### config.mk
export PLATFORM = ihp-sg13g2
export DESIGN_NAME = instr_sequencer
export DESIGN_NICKNAME = d
export VERILOG_FILES = /design/src/rtl/tinycpu_pkg.sv /design/src/rtl/instr_prog_mem.sv /design/src/rtl/instr_sequencer.sv
export SDC_FILE = /design/constraint.sdc
export NUM_CORES = 1
export LEC_CHECK = 0
export BUFFER_PORTS_ARGS = -buffer_cell sg13g2_buf_4
export CELL_PAD_IN_SITES_DETAIL_PLACEMENT = 1
export CELL_PAD_IN_SITES_GLOBAL_PLACEMENT = 2
export CORE_ASPECT_RATIO = 2
export CORE_MARGIN = 25
export CORE_UTILIZATION = 40
export CTS_CLUSTER_SIZE = 5
export DETAILED_ROUTE_END_ITERATION = 16
export PLACE_DENSITY = 0.72
export SYNTH_ARGS = -nofsm -noshare
export SYNTH_HDL_FRONTEND = slang
export SYNTH_HIERARCHICAL = 1
export SYNTH_SLANG_ARGS = --single-unit
### constraint.sdc
create_clock -name clk -period 3.7 [get_ports clk]
set_input_delay 0 -clock clk [delete_from_list [all_inputs] [get_ports clk]]
set_output_delay 0 -clock clk [all_outputs]
set_load 0.1 [all_outputs]
### src/rtl/tinycpu_pkg.sv
// rtl/tinycpu_pkg.sv - shared opcodes, program depth and sequencer state type
package tinycpu_pkg;

    localparam int PROG_DEPTH = 16;

    localparam logic [3:0] OP_CLR  = 4'd0;
    localparam logic [3:0] OP_LDA  = 4'd1;
    localparam logic [3:0] OP_LDB0 = 4'd2;
    localparam logic [3:0] OP_LDB1 = 4'd3;
    localparam logic [3:0] OP_ALU0 = 4'd4;
    localparam logic [3:0] OP_ALU1 = 4'd5;
    localparam logic [3:0] OP_ALU2 = 4'd6;
    localparam logic [3:0] OP_ALU3 = 4'd7;
    localparam logic [3:0] OP_ALU4 = 4'd8;
    localparam logic [3:0] OP_ALU5 = 4'd9;
    localparam logic [3:0] OP_ALU6 = 4'd10;
    localparam logic [3:0] OP_ALU7 = 4'd11;
    localparam logic [3:0] OP_END  = 4'd15;

    typedef enum logic [1:0] {
        ST_IDLE = 2'd0,
        ST_LOAD = 2'd1,
        ST_RUN  = 2'd2,
        ST_DONE = 2'd3
    } seq_state_t;

endpackage

### src/rtl/instr_prog_mem.sv
// rtl/instr_prog_mem.sv - 16x4 program store, synchronous write, combinational read
module instr_prog_mem
    import tinycpu_pkg::*;
(
    input  logic       clk,
    input  logic       wr_en,
    input  logic [3:0] wr_addr,
    input  logic [3:0] wr_data,
    input  logic [3:0] rd_addr,
    output logic [3:0] rd_data
);

    logic [3:0] mem [PROG_DEPTH];

    // Write port; contents are deliberately not reset, prog_len marks validity
    always_ff @(posedge clk) begin
        if (wr_en) begin
            mem[wr_addr] <= wr_data;
        end
    end

    assign rd_data = mem[rd_addr];

endmodule

### src/rtl/instr_sequencer.sv
// rtl/instr_sequencer.sv - program loader and instruction issuer (SEQ_LOOP_EN: wrap instead of DONE)
module instr_sequencer
    import tinycpu_pkg::*;
(
    input  logic       clk,
    input  logic       rst_n,
    input  logic       load_start,
    input  logic       load_valid,
    input  logic [3:0] load_data,
    input  logic       load_last,
    output logic       load_ready,
    input  logic       start,
    input  logic       abort,
    output logic [3:0] instruction,
    output logic       instr_valid,
    input  logic       instr_ready,
    output logic       done,
    output logic [4:0] prog_len
);

    localparam logic [4:0] DEPTH = 5'(PROG_DEPTH);

    seq_state_t state, state_n;
    logic [3:0] pc, pc_n;
    logic [4:0] len_n;
    logic [3:0] cur_word;
    logic       wr_en;
    logic       at_end;
    logic       last_word;
    logic       xfer;

    instr_prog_mem u_mem (
        .clk     (clk),
        .wr_en   (wr_en),
        .wr_addr (prog_len[3:0]),
        .wr_data (load_data),
        .rd_addr (pc),
        .rd_data (cur_word)
    );

    // Outputs decode straight from state so reset clears them immediately
    assign load_ready  = (state == ST_LOAD) && (prog_len < DEPTH);
    assign wr_en       = load_valid && load_ready;
    assign at_end      = (cur_word == OP_END);
    assign last_word   = (({1'b0, pc} + 5'd1) == prog_len);
    assign instr_valid = (state == ST_RUN) && !at_end;
    assign instruction = instr_valid ? cur_word : 4'h0;
    assign xfer        = instr_valid && instr_ready;
    assign done        = (state == ST_DONE);

    // State, program counter and program length registers
    always_ff @(posedge clk or negedge rst_n) begin
        if (!rst_n) begin
            state    <= ST_IDLE;
            pc       <= 4'd0;
            prog_len <= 5'd0;
        end else begin
            state    <= state_n;
            pc       <= pc_n;
            prog_len <= len_n;
        end
    end

    // Next-state logic: abort dominates, load_start beats start in IDLE/DONE
    always_comb begin
        state_n = state;
        pc_n    = pc;
        len_n   = prog_len;
        if (wr_en) begin
            len_n = prog_len + 5'd1;
        end
        if (abort) begin
            state_n = ST_IDLE;
            if (xfer) begin
                pc_n = pc + 4'd1;
            end
        end else begin
            unique case (state)
                ST_IDLE, ST_DONE: begin
                    if (load_start) begin
                        state_n = ST_LOAD;
                        len_n   = 5'd0;
                    end else if (start) begin
                        pc_n    = 4'd0;
                        state_n = (prog_len == 5'd0) ? ST_DONE : ST_RUN;
                    end
                end
                ST_LOAD: begin
                    if (wr_en && (load_last || (prog_len == DEPTH - 5'd1))) begin
                        state_n = ST_IDLE;
                    end
                end
                ST_RUN: begin
                    if (at_end) begin
`ifdef SEQ_LOOP_EN
                        pc_n = 4'd0;
`else
                        state_n = ST_DONE;
`endif
                    end else if (xfer) begin
                        if (last_word) begin
`ifdef SEQ_LOOP_EN
                            pc_n = 4'd0;
`else
                            state_n = ST_DONE;
`endif
                        end else begin
                            pc_n = pc + 4'd1;
                        end
                    end
                end
                default: state_n = ST_IDLE;
            endcase
        end
    end

endmodule

==> summary.txt, run 1 <==
Clock tree
  • Clk slew on worst S/H paths: 0.03 ns
  • CTS H-tree lvls: 4
  • Skew-Pair Late Insertion Delay: about 0.3 ns
  • Num Clock Sinks: 75
  • CTS tree: done
  • CTS buffer count: 17
  • Hold buffers post-CTS: 8
  • Max clock buf depth: 2
  • Post-CTS setup buffer count: 0
  • Root buffer cell: buf_8
  • Resized cells post-CTS: 0

Setup path
  • CP Buf/Inv Count: 4
  • Max incr delay on CP: about 0.38 ns
  • CP top delay family: buffers and inverters
  • Most used cell along the critical path: buf_1
  • WP data arrival: 2.36 ns
  • Startpoint Class: register
  • Slowest stage cell, crit path: buf_1
  • Required @ worst endpoint: about 3.7 ns
  • Cells along the critical path: buf_1 > buf_1 > mux4_1 > a22oi_1 > nand3_1 > nand4_1 > and2_1 > buf_1 > and2_1 > buf_4
  • Worst-path maximum fanout: 8
  • Critical Path End Type: primary output
  • CP Class: register to primary output

Timing
  • Endpoints failing hold: 0
  • Final hold slack: between 0.02 and 0.025 ns
  • Endpoints failing setup: 0
  • Upper clock frequency limit: 424 MHz
  • Fin crit share: 0.638
  • Max Slew Vio Count: 0
  • Fin Clk Skew: between 0.007 and 0.008 ns
  • RSZ-0062 raised after global routing: no
  • Max-fanout violation count: 1
  • Post-route minimum period: approximately 2.4 ns
  • Setup TNS: 0 ns
  • Slew HR: 0.784
  • Worst Tran Pin Value: around 0.54 ns

Pwr
  • Max VDD drop: roughly 0.0033 V
  • Power Dens Cells: roughly 340 mW/mm²
  • Leak pwr: between 500 and 600 nW

Layout
  • Ant diodes: 0
  • Nets: 455
  • Proportion of layout cells with a drive suffix above 1: 0.119
  • Layout area overhead: 24.6%

Floorplan
  • Die area: about 0.034 mm²
  • Overall die height: between 200 and 250 µm
  • N_taps: 0
  • Core ar.: about 0.017 mm²
  • Die X: 144 µm
  • Top Ports: 24
  • Std cell rows: between 40 and 50
  • Initial Util: 0.407

GRT
  • Total grt overflow: 0
  • Pin count of the biggest net entering global routing: 17
  • Total GRT Usage: 0.0640
  • Initial antenna violation count: 0
  • Vias in the first global route: 2989
  • Global-route wire length before repair: approximately 23000 µm

Status
  • Status: finished with violations
  • Failing checks: fanout limit

Routing
  • Initial drt markers: 172
  • Routed wire length: around 15000 µm
  • WL/cell: around 33 µm
  • DR vias: around 2700
  • Remaining routing DRC violations: 0
  • Vias per cell: between 6 and 7
  • ANT nets after route: 0
  • 1st-pass router iterations: 4

Logic synthesis
  • Cells after synthesis: between 300 and 400
  • Post-Syn Area: ~0.0070 mm²
  • Synth warnings: 4
  • Area share of the largest cell type after synthesis: 0.523
  • Synth area leaders: dfrbpq_1 52%, mux2_1 16%, mux4_1 8.7%
  • Register area share after synthesis: 0.523
  • FF+latch count, synth: 75
  • Synth area leader: dfrbpq_1
  • Avg Cell Area, Syn: about 22 µm²
  • Netlist cell types: 33

Placement
  • Port bufs: 23
  • RD Place Congestion: about 0.48
  • Hpwl dp: 11800 µm

Job
  • MaxCap Viol Count: 0

Hold path
  • Min-delay worst type: input port to register
## path summary, 6_finish.rpt
check / end / from / slack [ns] / cells after the start
worst min register to register: u_mem/mem[12][1]$_DFFE_PP_ / u_mem/mem[12][1]$_DFFE_PP_ / 0.32 / 1
worst min-delay path: prog_len[4]$_DFF_PN0_ / load_start / 0.02 / 4
worst max register to register: pc[2]$_DFFE_PN0P_ / pc[2]$_DFFE_PN0P_ / 1.39 / 12
min in group asynchronous: pc[3]$_DFFE_PN0P_ / rst_n / 0.28 / 2
worst max-delay path: instruction[3] / pc[2]$_DFFE_PN0P_ / 1.34 / 10
max in group asynchronous: prog_len[0]$_DFF_PN0_ / rst_n / 3.10 / 3
## state kept, by name, summed over array words and instances, names as in the netlist
name,count
pc,4
prog_len,5
u_mem/mem,64
state,2
## layer usage
layer | part of all wire | vias to the layer above | wire [µm] | track usage
Metal2 | 0.62 | 1259 | 9200 | 0.182
Metal4 | 0.015 | 0 | 223 | 0.00299
Metal5 | 0 | - | 0 | 0
Metal3 | 0.37 | 20 | 5460 | 0.0826
Metal1 | - | 1423 | - | -
## kinds of logic (layout without fill, tap and decap cells)
kind of cell,Yosys count,after routing,synth area share
multiplexers,80,80,0.253
XOR/XNOR,5,5,0.0103
AO/OA/AOI/OAI,29,29,0.0429
other,1,64,0.00103
buffers and inverters,20,86,0.0277
AND/OR/NAND/NOR,107,107,0.141
flip-flops,75,75,0.523
## stage by stage
step                      cell area [µm²]  power (mW)   util  setup slack (ns)  cells
after floorplan                      7480        1.88      -              1.91    380
after global placement               7840        2.03  0.455              1.50    416
after detailed placement             7840        2.04  0.455              1.43    416
after CTS                            8750        2.97  0.507              1.31    446
after global routing                 8750        3.06  0.507              1.14    446
final                                8750        2.95  0.507              1.34    446
## worst register-to-register path, delay by kind of cell, from the launching register on
| family | cells | stage delay [ns] |
|---|---|---|
| simple gates | 6 | 0.73 |
| mux | 1 | 0.33 |
| compound gates | 2 | 0.21 |
| buf+inv | 3 | 0.74 |
| flops | 1 | 0.18 |
## power breakdown
| part | internal (mW) | switching, mW | total [mW] |
|---|---|---|---|
| logic | 0.347 | 0.312 | 0.659 |
| clock network | 0.650 | 0.273 | 0.924 |
| registers | 1.29 | 0.0798 | 1.37 |
| total | 2.29 | 0.665 | 2.95 |
## cells in the mapped netlist (all sizes together)
master and instances:
o21ai 6, xnor2 2, a21oi 10, nor3 12, nor2 20, nand3b 3, nand2 20, or2 2
a221oi 1, mux4 16, and3 2, a21o 5, and2 11, buf 12, nand3 13, nand2b 5
tiehi 1, inv 8, or4 1, nor2b 10, mux2 64, xor2 3, nand4 3, nor4 5
a22oi 7, dfrbpq 75
## cells in the final DEF, fill, tap and decap left out, types with 11 or more instances in the layout
cell	count
tiehi	64
buf_16	16
mux2_1	60
dfrbpq_1	75
nand3_1	13
inv_1	13
buf_4	23
and2_1	11
mux4_1	16
nor2_1	20
nand2_1	20
buf_1	25
## area by class of cell
cell class | count | area, µm²
clock inverters | 5 | 27.2
fillers | 1073 | 8500
repair buffers | 56 | 646
inverters | 8 | 43.5
clock buffers | 17 | 749
flip-flops and latches | 75 | 3670
multi-input cells | 221 | 3140
tie cells | 64 | 464
No activity file was read; power rests on OpenSTA's default activity.
==> inputs of run 2 (changes only) <==
==> constraint.sdc (replaced) <==
create_clock -name clk -period 2.35 [get_ports clk]
set_input_delay 0 -clock clk [delete_from_list [all_inputs] [get_ports clk]]
set_output_delay 0 -clock clk [all_outputs]
set_load 0.1 [all_outputs]
==> run 2 against run 1 <==
  * The flow still finishes with violations (fanout limit)
  * Flip-flop and latch count did not move
  * Cell count rose by 0.22%
  * Worst setup slack got worse by 1.1 ns
  * Sequential share of layout area barely moved
  * Core utilization barely moved
  * Clock skew barely moved
  * Final area barely moved
  * Hold slack improved by 0.045 ns
  * Global-route usage fell by 0.20 points
  * Largest cell class unchanged
  * Non-clock buffer count rose by 1
  * Critical path depth fell by 1
  * Register-to-register slack got worse by 1.1 ns
==> summary.txt, run 2 (synthesis results as in run 1) <==
Status
  • Status: finished with violations
  • Failing checks: fanout limit

Setup path
  • Max incr delay on CP: 0.37 ns
  • Critical Path End Type: primary output
  • Worst setup path startpoint: pc[2]$_DFFE_PN0P_
  • Cells along the critical path: buf_2 > mux4_1 > a22oi_1 > nand3_1 > nand4_1 > and2_1 > buf_1 > and2_1 > buf_4
  • WP data arrival: ~2.2 ns
  • CP Class: register to primary output
  • Required @ worst endpoint: roughly 2.4 ns
  • R2R Setup Slk: 0.32 ns
  • R2r startpoint: pc[2]$_DFFE_PN0P_
  • R2R depth: 10
  • Most used cell along the critical path: and2_1
  • CP top delay family: buffers and inverters
  • Startpoint Class: register
  • RR Endpoint: pc[1]$_DFFE_PN0P_
  • Worst-path maximum fanout: 7
  • Slowest stage cell, crit path: dfrbpq_1
  • CP Buf/Inv Count: 3

GRT
  • Total grt overflow: 0
  • Initial antenna violation count: 0
  • Total GRT Usage: 0.0620
  • Pin count of the biggest net entering global routing: 17
  • Global-route wire length before repair: roughly 22000 µm
  • Vias in the first global route: 2985

Timing
  • Worst Tran Pin Value: between 0.4 and 0.5 ns
  • Fin crit share: 0.915
  • Setup TNS: 0 ns
  • Post-route minimum period: about 2.2 ns
  • Max Slew Vio Count: 0
  • Upper clock frequency limit: between 400 and 500 MHz
  • Endpoints failing setup: 0
  • RSZ-0062 raised after global routing: no
  • Fin Clk Skew: roughly 0.0074 ns
  • Endpoints failing hold: 0
  • Final hold slack: a little under 0.07 ns
  • Max-fanout violation count: 1
  • Slew HR: 0.812

Layout
  • Final instance area: between 0.008 and 0.009 mm²
  • Largest registers: u_mem/mem (64), prog_len (5), pc (4)
  • Proportion of layout cells with a drive suffix above 1: 0.125
  • Most flops, register: u_mem/mem
  • Final non-filler cell total: roughly 450
  • Nets: approximately 460
  • Layout area overhead: 24.6%
  • Ant diodes: 0
  • Most frequent cells in the layout: 75 x dfrbpq_1, 64 x tiehi, 60 x mux2_1
  • Leading cell type in the layout, fill and taps excluded: dfrbpq_1
  • Max FFs per register: 64
  • Fillers: ~1100

Pwr
  • Max VDD drop: about 0.004 V
  • Leak pwr: 549 nW
  • Power Dens Cells: 533 mW/mm²

Placement
  • RD Place Congestion: approximately 0.48
  • Placed Cells: ~420
  • Hpwl dp: roughly 12000 µm
  • Port bufs: 23
  • Dpl cell area: about 0.008 mm²

Floorplan
  • N_taps: 0
  • Top Ports: 24
  • Std cell rows: between 40 and 50
  • Core ar.: between 0.015 and 0.02 mm²
  • Die X: about 140 µm
  • Die area: ~0.034 mm²
  • Initial Util: 0.407
  • Overall die height: roughly 240 µm

Routing
  • Initial drt markers: 132
  • WL/cell: around 32 µm
  • Remaining routing DRC violations: 0
  • Wire length on Metal4: 748 µm
  • Routed Metal3 length: between 5000 and 6000 µm
  • Vias per cell: 6.16
  • ANT nets after route: 0
  • 1st-pass router iterations: 5
  • Routed wire length: 14400 µm
  • DR vias: approximately 2800
  • Metal2 WL: roughly 8500 µm

Hold path
  • Min-delay worst type: input port to register
  • Hold Crit Depth: 3
  • Hold Crit Start: load_data[3]
  • Endpoint, Worst Hold: u_mem/mem[13][3]$_DFFE_PP_

Clock tree
  • Num Clock Sinks: between 70 and 80
  • Max clock buf depth: 2
  • Skew-Pair Late Insertion Delay: 0.30 ns
  • CTS H-tree lvls: 4
  • CTS tree: done
  • Post-CTS setup buffer count: 0
  • CTS buffer count: 17
  • Clk slew on worst S/H paths: roughly 0.03 ns
  • Root buffer cell: buf_8

Job
  • MaxCap Viol Count: 0
## run 2: cell types whose count changed in the layout (fill, tap and decap cells not counted)
cell / delta
dlygate4sd3_1: -2
buf_2: +3
## run 2: worst max-delay path by stage
| stage | endpoint | slack (ns) | depth (start not counted) |
|---|---|---|---|
| after CTS | instruction[1] | 0.08 | 9 |
| after global placement | pc[1]$_DFFE_PN0P_ | 0.29 | 10 |
| after floorplan | pc[3]$_DFFE_PN0P_ | 0.56 | 12 |
| after global routing | instruction[1] | 0.01 | 9 |
| after detailed placement | pc[1]$_DFFE_PN0P_ | 0.24 | 10 |
| final | instruction[1] | 0.20 | 9 |
## run 2: layer usage
| metal | GRT usage | part of all wire | up-vias |
|---|---|---|---|
| Metal1 | - | - | 1426 |
| Metal2 | 0.183 | 0.60 | 1269 |
| Metal3 | 0.0757 | 0.35 | 59 |
| Metal4 | 0.00136 | 0.052 | 0 |
| Metal5 | 0 | 0 | - |
## run 2: final cells by class
cell class                 count  area (µm²)  area share
sequential                    75        3670       0.420
clock inverter                 5        27.2     0.00311
timing repair buffer          57         640      0.0733
inverter                       8        43.5     0.00498
tie                           64         464      0.0531
clock buffer                  17         749      0.0857
multi-input combinational    221        3140       0.360
## run 2: repair_timing
item / 4_1_cts / 5_1_grt
hold buffers: 6 / 0
setup endpoints to repair: 0 / 4
resized for setup: 0 / 2
hold endpoints to repair: 11 / 0
## run 2: metrics by stage
stage / worst slack [ns] / util / power, mW
floorplan: 0.562 / - / 2.97
global placement: 0.290 / 0.456 / 3.22
detailed placement: 0.237 / 0.456 / 3.23
CTS: 0.0818 / 0.507 / 4.70
global route: 0.0134 / 0.507 / 4.84
finish: 0.200 / 0.507 / 4.66
## run 2: worst register-to-register path: cells and delay by family, from the launching register on
family,cells,stage delay (ns)
and+or+nand+nor,6,0.80
buffers and inverters,2,0.42
DFF,1,0.37
muxes,1,0.22
AOI/OAI and AO/OA,1,0.09
## run 2: power breakdown
part | internal (mW) | switching [mW]
registers | 2.03 | 0.147
logic | 0.553 | 0.478
clock network | 1.02 | 0.426
